[config.mk]
export PLATFORM = asap7
export DESIGN_NAME = spi_rxc
export DESIGN_NICKNAME = d
export VERILOG_FILES = /design/src/rtl/spi_rxc.sv
export SDC_FILE = /design/constraint.sdc
export NUM_CORES = 1
export LEC_CHECK = 0
export ABC_AREA = 1
export BUFFER_PORTS_ARGS = -buffer_cell BUFx2_ASAP7_75t_R
export CAP_MARGIN = 20
export CORE_MARGIN = 2
export CORE_UTILIZATION = 39
export CORNER = TC
export CTS_BUF_LIST = BUFx8_ASAP7_75t_R
export DETAILED_ROUTE_END_ITERATION = 10
export SLEW_MARGIN = 0
export SYNTH_ARGS = -nofsm -noshare
export SYNTH_HDL_FRONTEND = slang
export SYNTH_SLANG_ARGS = --single-unit
[constraint.sdc]
# times in ps, capacitances in fF
create_clock -name sclk_rx -period 550 [get_ports sclk_rx]
set_clock_uncertainty 20 [all_clocks]
set_input_delay 27.5 -clock sclk_rx [delete_from_list [all_inputs] [get_ports sclk_rx]]
set_output_delay 27.5 -clock sclk_rx [all_outputs]
set_load 5 [all_outputs]
[src/rtl/spi_rxc.sv]
// Receive-side SPI shift controller: assembles 8/16/32-bit frames from shift_in, presents them with an
// RXNE/overrun handshake, and in CRC mode checks the trailing CRC frame of each block against a serial LFSR.
module spi_rxc #(
  parameter int NUM_W = 13
) (
  input  logic             sclk_rx,
  input  logic             spi_rx_rst,
  input  logic             rx_en,
  input  logic             shift_in,
  input  logic [1:0]       df,
  input  logic             lsbf,
  input  logic             crc_en,
  input  logic [31:0]      crc_poly,
  input  logic [NUM_W-1:0] spi_rnum_max,
  input  logic             rd_ack,
  input  logic             ovr_clr,
  output logic [31:0]      rx_data,
  output logic             rxne,
  output logic             ovr,
  output logic             rx_frame_done,
  output logic             crc_done,
  output logic             crc_err,
  output logic [31:0]      rx_crc_data_out
);

  typedef enum logic {S_DATA = 1'b0, S_CRC = 1'b1} state_e;

  localparam logic [NUM_W-1:0] CNT_ONE = {{(NUM_W-1){1'b0}}, 1'b1};

  state_e           state_q, state_d;
  logic [4:0]       bit_cnt_q, bit_cnt_d;
  logic [1:0]       df_q, df_d;
  logic             lsbf_q, lsbf_d;
  logic [31:0]      shreg_q, shreg_d;
  logic [NUM_W-1:0] cnt_q, cnt_d;
  logic [31:0]      crc_q, crc_d;
  logic [31:0]      rx_data_q, rx_data_d;
  logic             rxne_q, rxne_d;
  logic             ovr_q, ovr_d;
  logic             frame_done_q, frame_done_d;
  logic             crc_done_q, crc_done_d;
  logic             crc_err_q, crc_err_d;

  logic [1:0]       df_eff;
  logic             lsbf_eff;
  logic [4:0]       width_m1;
  logic [4:0]       pos;
  logic [31:0]      wmask;
  logic [31:0]      word_new;
  logic [31:0]      crc_step;
  logic             fb;
  logic             last_bit;
  logic             data_done;
  logic             ovr_set;
  logic [NUM_W-1:0] limit;
  logic [NUM_W-1:0] cnt_inc;

  // Frame geometry comes from the live inputs on the first bit, from the latched copy afterwards.
  always_comb begin
    df_eff   = (bit_cnt_q == 5'd0) ? df : df_q;
    lsbf_eff = (bit_cnt_q == 5'd0) ? lsbf : lsbf_q;
    case (df_eff)
      2'b00:   begin width_m1 = 5'd7;  wmask = 32'h0000_00FF; end
      2'b01:   begin width_m1 = 5'd15; wmask = 32'h0000_FFFF; end
      default: begin width_m1 = 5'd31; wmask = 32'hFFFF_FFFF; end
    endcase
    pos      = lsbf_eff ? bit_cnt_q : (width_m1 - bit_cnt_q);
    last_bit = rx_en && (bit_cnt_q == width_m1);

    word_new      = (bit_cnt_q == 5'd0) ? 32'h0 : shreg_q;
    word_new[pos] = shift_in;

    fb       = crc_q[width_m1] ^ shift_in;
    crc_step = ((crc_q << 1) ^ (crc_poly & {32{fb}})) & wmask;

    limit    = (spi_rnum_max == '0) ? CNT_ONE : spi_rnum_max;
    cnt_inc  = cnt_q + CNT_ONE;
  end

  always_comb begin
    state_d      = state_q;
    bit_cnt_d    = bit_cnt_q;
    df_d         = df_q;
    lsbf_d       = lsbf_q;
    shreg_d      = shreg_q;
    cnt_d        = cnt_q;
    crc_d        = crc_q;
    rx_data_d    = rx_data_q;
    rxne_d       = rxne_q & ~rd_ack;
    ovr_set      = 1'b0;
    frame_done_d = 1'b0;
    crc_done_d   = 1'b0;
    crc_err_d    = crc_err_q;
    data_done    = 1'b0;

    if (!rx_en) begin
      bit_cnt_d = 5'd0;
    end else begin
      shreg_d = word_new;
      if (bit_cnt_q == 5'd0) begin
        df_d   = df;
        lsbf_d = lsbf;
      end
      bit_cnt_d = last_bit ? 5'd0 : (bit_cnt_q + 5'd1);
    end

    case (state_q)
      S_DATA: begin
        if (crc_en && rx_en) crc_d = crc_step;
        if (last_bit) begin
          frame_done_d = 1'b1;
          data_done    = 1'b1;
          if (crc_en) begin
            if (cnt_inc >= limit) begin
              state_d = S_CRC;
              cnt_d   = '0;
            end else begin
              cnt_d = cnt_inc;
            end
          end
        end
      end
      S_CRC: begin
        if (!crc_en) begin
          state_d = S_DATA;
          crc_d   = 32'h0;
          if (last_bit) begin
            frame_done_d = 1'b1;
            data_done    = 1'b1;
          end
        end else if (last_bit) begin
          // The CRC register is frozen for the whole CRC frame, so crc_q is the pre-frame value.
          frame_done_d = 1'b1;
          crc_done_d   = 1'b1;
          if ((word_new & wmask) != crc_q) crc_err_d = 1'b1;
          crc_d   = 32'h0;
          state_d = S_DATA;
        end
      end
      default: state_d = S_DATA;
    endcase

    if (data_done) begin
      if (!rxne_q || rd_ack) begin
        rx_data_d = word_new & wmask;
        rxne_d    = 1'b1;
      end else begin
        ovr_set = 1'b1;
      end
    end

    if (!crc_en) begin
      crc_d     = 32'h0;
      cnt_d     = '0;
      crc_err_d = 1'b0;
    end

    ovr_d = ovr_clr ? 1'b0 : (ovr_q | ovr_set);
  end

  always_ff @(posedge sclk_rx) begin
    if (spi_rx_rst) begin
      state_q      <= S_DATA;
      bit_cnt_q    <= 5'd0;
      df_q         <= 2'b00;
      lsbf_q       <= 1'b0;
      shreg_q      <= 32'h0;
      cnt_q        <= '0;
      crc_q        <= 32'h0;
      rx_data_q    <= 32'h0;
      rxne_q       <= 1'b0;
      ovr_q        <= 1'b0;
      frame_done_q <= 1'b0;
      crc_done_q   <= 1'b0;
      crc_err_q    <= 1'b0;
    end else begin
      state_q      <= state_d;
      bit_cnt_q    <= bit_cnt_d;
      df_q         <= df_d;
      lsbf_q       <= lsbf_d;
      shreg_q      <= shreg_d;
      cnt_q        <= cnt_d;
      crc_q        <= crc_d;
      rx_data_q    <= rx_data_d;
      rxne_q       <= rxne_d;
      ovr_q        <= ovr_d;
      frame_done_q <= frame_done_d;
      crc_done_q   <= crc_done_d;
      crc_err_q    <= crc_err_d;
    end
  end

  assign rx_data         = rx_data_q;
  assign rxne            = rxne_q;
  assign ovr             = ovr_q;
  assign rx_frame_done   = frame_done_q;
  assign crc_done        = crc_done_q;
  assign crc_err         = crc_err_q;
  assign rx_crc_data_out = crc_q;

endmodule
==> impl_metrics.tcl <==
set metrics [dict create \
    status "finished, final reports clean" \
    start_util_pct 39.80 \
    rsz0062_at_grt "false" \
    fp.dieW_um 22.11 \
    synth_xor_area_share_pct 8.412 \
    power.density_mw_per_mm2 4690 \
    cts_tree "built" \
    fin_crit_ps 529.2 \
    dp_hpwl_um 2306 \
    setup_tns_ps 0 \
    drtAntennaViolNets 0 \
    slew_violations 0 \
    synth_top_area_share_pct 28.04 \
    reg2reg_slack_ps 21 \
    core_region_area_sq_um 321.4 \
    endpoint_kind "flip-flop" \
    io_pins 124 \
    wirelength_um 3068 \
    async_reset_ff_share_pct 0 \
    cts.clk_slew.worst_paths_ps 17 \
    numClockSinks 123 \
    fin_util_pct 45.34 \
    drc 0 \
    drive_gt1_share_pct 34.85 \
    grt_overflow_total 0 \
    relSlewSlack_pct 49.01 \
    die_h_um 22.11 \
    place_ws_ps -6.663 \
    worst_slack_ps 20.83 \
    wl_m3_um 1406 \
    portBuffers 123 \
    cts_max_path_buffers 2 \
    vias 9102 \
    clock_latency_ps 65 \
    crit_top_cell "NOR2x1" \
    fmax_mhz 1890 \
    grt_pass1_vias 8378 \
    yosys.area_share.simple_pct 27.66 \
    wl_m2_um 1292 \
    cp_max_fo 8 \
    grt_use_total_pct 7.634 \
    cp.arrival_ps 560 \
    worstMarginPinSlew_ps 163.2 \
    crit_type "reg -> reg" \
    synth_cells 1047 \
    start_kind "flip-flop" \
    die-area_sq_um 488.9 \
    post-route-period-util_pct 96.21 \
    worstPathRequired_ps 581 \
    synth_area_leaders "DFFHQNx1, AOI21x1, AO21x1" \
    cts-buffers-inserted 17 \
    yosys.area.top_type "DFFHQNx1" \
    core.rowCount 66 \
    finalSetupViolCount 0 \
    ys.flop_type "DFFHQNx1" \
    synth-seq-cells 123 \
    synthAdderAreaFrac_pct 0 \
    ys_seq_area_share_pct 28.04 \
    slowest_stage "DFFHQNx2" \
    layout.cells.non_filler 1320 \
    synth_commonest_cells "DFFHQNx1, AOI21x1, AO21x1" \
    drtIter0Drc 94 \
    synth_comb_area_leader "simple AND/OR/NAND/NOR gates" \
    drt_pass1_iterations 3 \
    critPathTopFamily "simple AND/OR/NAND/NOR gates" \
    synth_warnings 1 \
    peakVddDrop_v 0.001902 \
    dr_wl_m4_um 282 \
    synth_cell_type_count 35 \
    holdCritPathClass "in -> reg" \
    synth.cell_area_sq_um 127.9 \
    htreeDepth 4 \
    synth_compound_area_share_pct 27.60 \
    hold_viol_final 0 \
    gp_congestion 0.5644 \
    grt_pass1_wl_um 4658 \
    leakage_nw 136.7 \
    syn_to_final_growth_pct 13.93 \
    path_buf_inv 2 \
    syn_avg_cell_area_sq_um 0.1222 \
    n_antenna_cell 0 \
    grt_start_max_net_pins 52 \
    synth_nets 1102 \
    yosys.cell_count.top_type "DFFHQNx1" \
    crit_chain "NAND3x2 -> NOR2x2 -> NOR2x1 -> AOI21x1 -> BUFx3 -> NAND3x1 -> NAND2x2 -> NAND3x2 -> INVx2 -> AOI21x1 -> OAI21x1 -> XOR2x2 -> NOR2x1 -> NAND2x1 -> NOR2x1 -> NAND2x1 -> OAI21x1 -> NAND2x2" \
    routed_via_density 6.895 \
    root_buffer "BUFx8" \
    dp.cells 1269 \
    fin_nets 1230 \
    wl_per_cell_um 2.324 \
    drv_cap 0 \
    slowest_delay_ps 75 \
]
[cells by family after synthesis]
group,Yosys count
xor gates and xnor gates,67
DFF,123
buffers and inverters,186
AOI/OAI and AO/OA,333
and+or+nand+nor,338
[area by class of cell]
| cell class | instances | area, sq um |
|---|---|---|
| fillers | 1704 | 175.7 |
| clock buffers | 18 | 3.149 |
| multi-input cells | 738 | 81.94 |
| clock inverters | 14 | 1.808 |
| flip-flops and latches | 123 | 35.90 |
| inverters | 125 | 5.657 |
| repair buffers | 170 | 13.43 |
| well taps | 132 | 3.849 |
[repair_timing]
item                                    in CTS  in global routing
endpoints found under the setup margin       1                  1
pin swaps                                    0                  3
setup buffers                                2                  9
hold endpoints to repair                     7                  0
gates resized for setup                      2                 10
hold buffers                                 8                  0
[metrics by stage]
stage / power, mW / instance area (sq um) / hold WS [ps]
3_5_place_dp: 0.4353 / 138.5 / 34.38
6_report: 0.6834 / 145.7 / 2.630
5_1_grt: 0.7017 / 145.7 / 1.010
3_3_place_gp: 0.4351 / 138.5 / 34.76
4_1_cts: 0.6850 / 144.5 / 0.2024
2_1_floorplan: 0.4103 / 127.9 / 15.47
[worst paths after layout]
kind | startpoint | end | cells past startpoint
setup / recovery | bit_cnt_q[3] | crc_err | 18
hold / removal | spi_rnum_max[11] | cnt_q[8] | 5
setup reg to reg | bit_cnt_q[3] | crc_err | 18
hold reg to reg | shreg_q[10] | shreg_q[10] | 1
[power by group]
part / internal [mW] / switching, mW
combinational: 0.0558 / 0.0995
clock: 0.125 / 0.127
sequential: 0.271 / 0.00415
[metal layers]
metal	global-route usage, %	part of all wire, %	vias up
M7	0	0	-
M6	0	0	0
M5	1.787	2.8	0
M4	3.347	9.2	87
M3	14.41	46	391
M2	17.70	42	4964
M1	-	-	3660
[sequential cells by signal (all words and copies together), names as in the netlist]
name             flops
state_q              1
cnt_q               13
ovr                  1
bit_cnt_q            5
rx_frame_done        1
lsbf_q               1
crc_err              1
rx_crc_data_out     32
crc_done             1
rxne                 1
rx_data             32
shreg_q             32
df_q                 2
[worst register-to-register path: cells and delay by family, from the launching register on]
| family | cells | stage delay [ps] |
|---|---|---|
| flip-flops | 1 | 75 |
| AO/OA/AOI/OAI | 4 | 80 |
| AND/OR/NAND/NOR | 11 | 240 |
| buffers and inverters | 2 | 58 |
| XOR/XNOR | 1 | 43 |
[placed cells by master (no fill, tap or decap), drive strengths merged, types with 3 or more instances in the layout]
cell type and n:
OA21 32, AOI22 3, INV 137, NOR2 91, NAND3 33, OA211 6, DFFHQN 123, AO21 118
AND2 78, NOR3 37, AND3 15, AOI21 120, NAND2 79, BUF 188, OAI21 47, XOR2 65
Note: power is estimated with default switching activity, not from simulation.
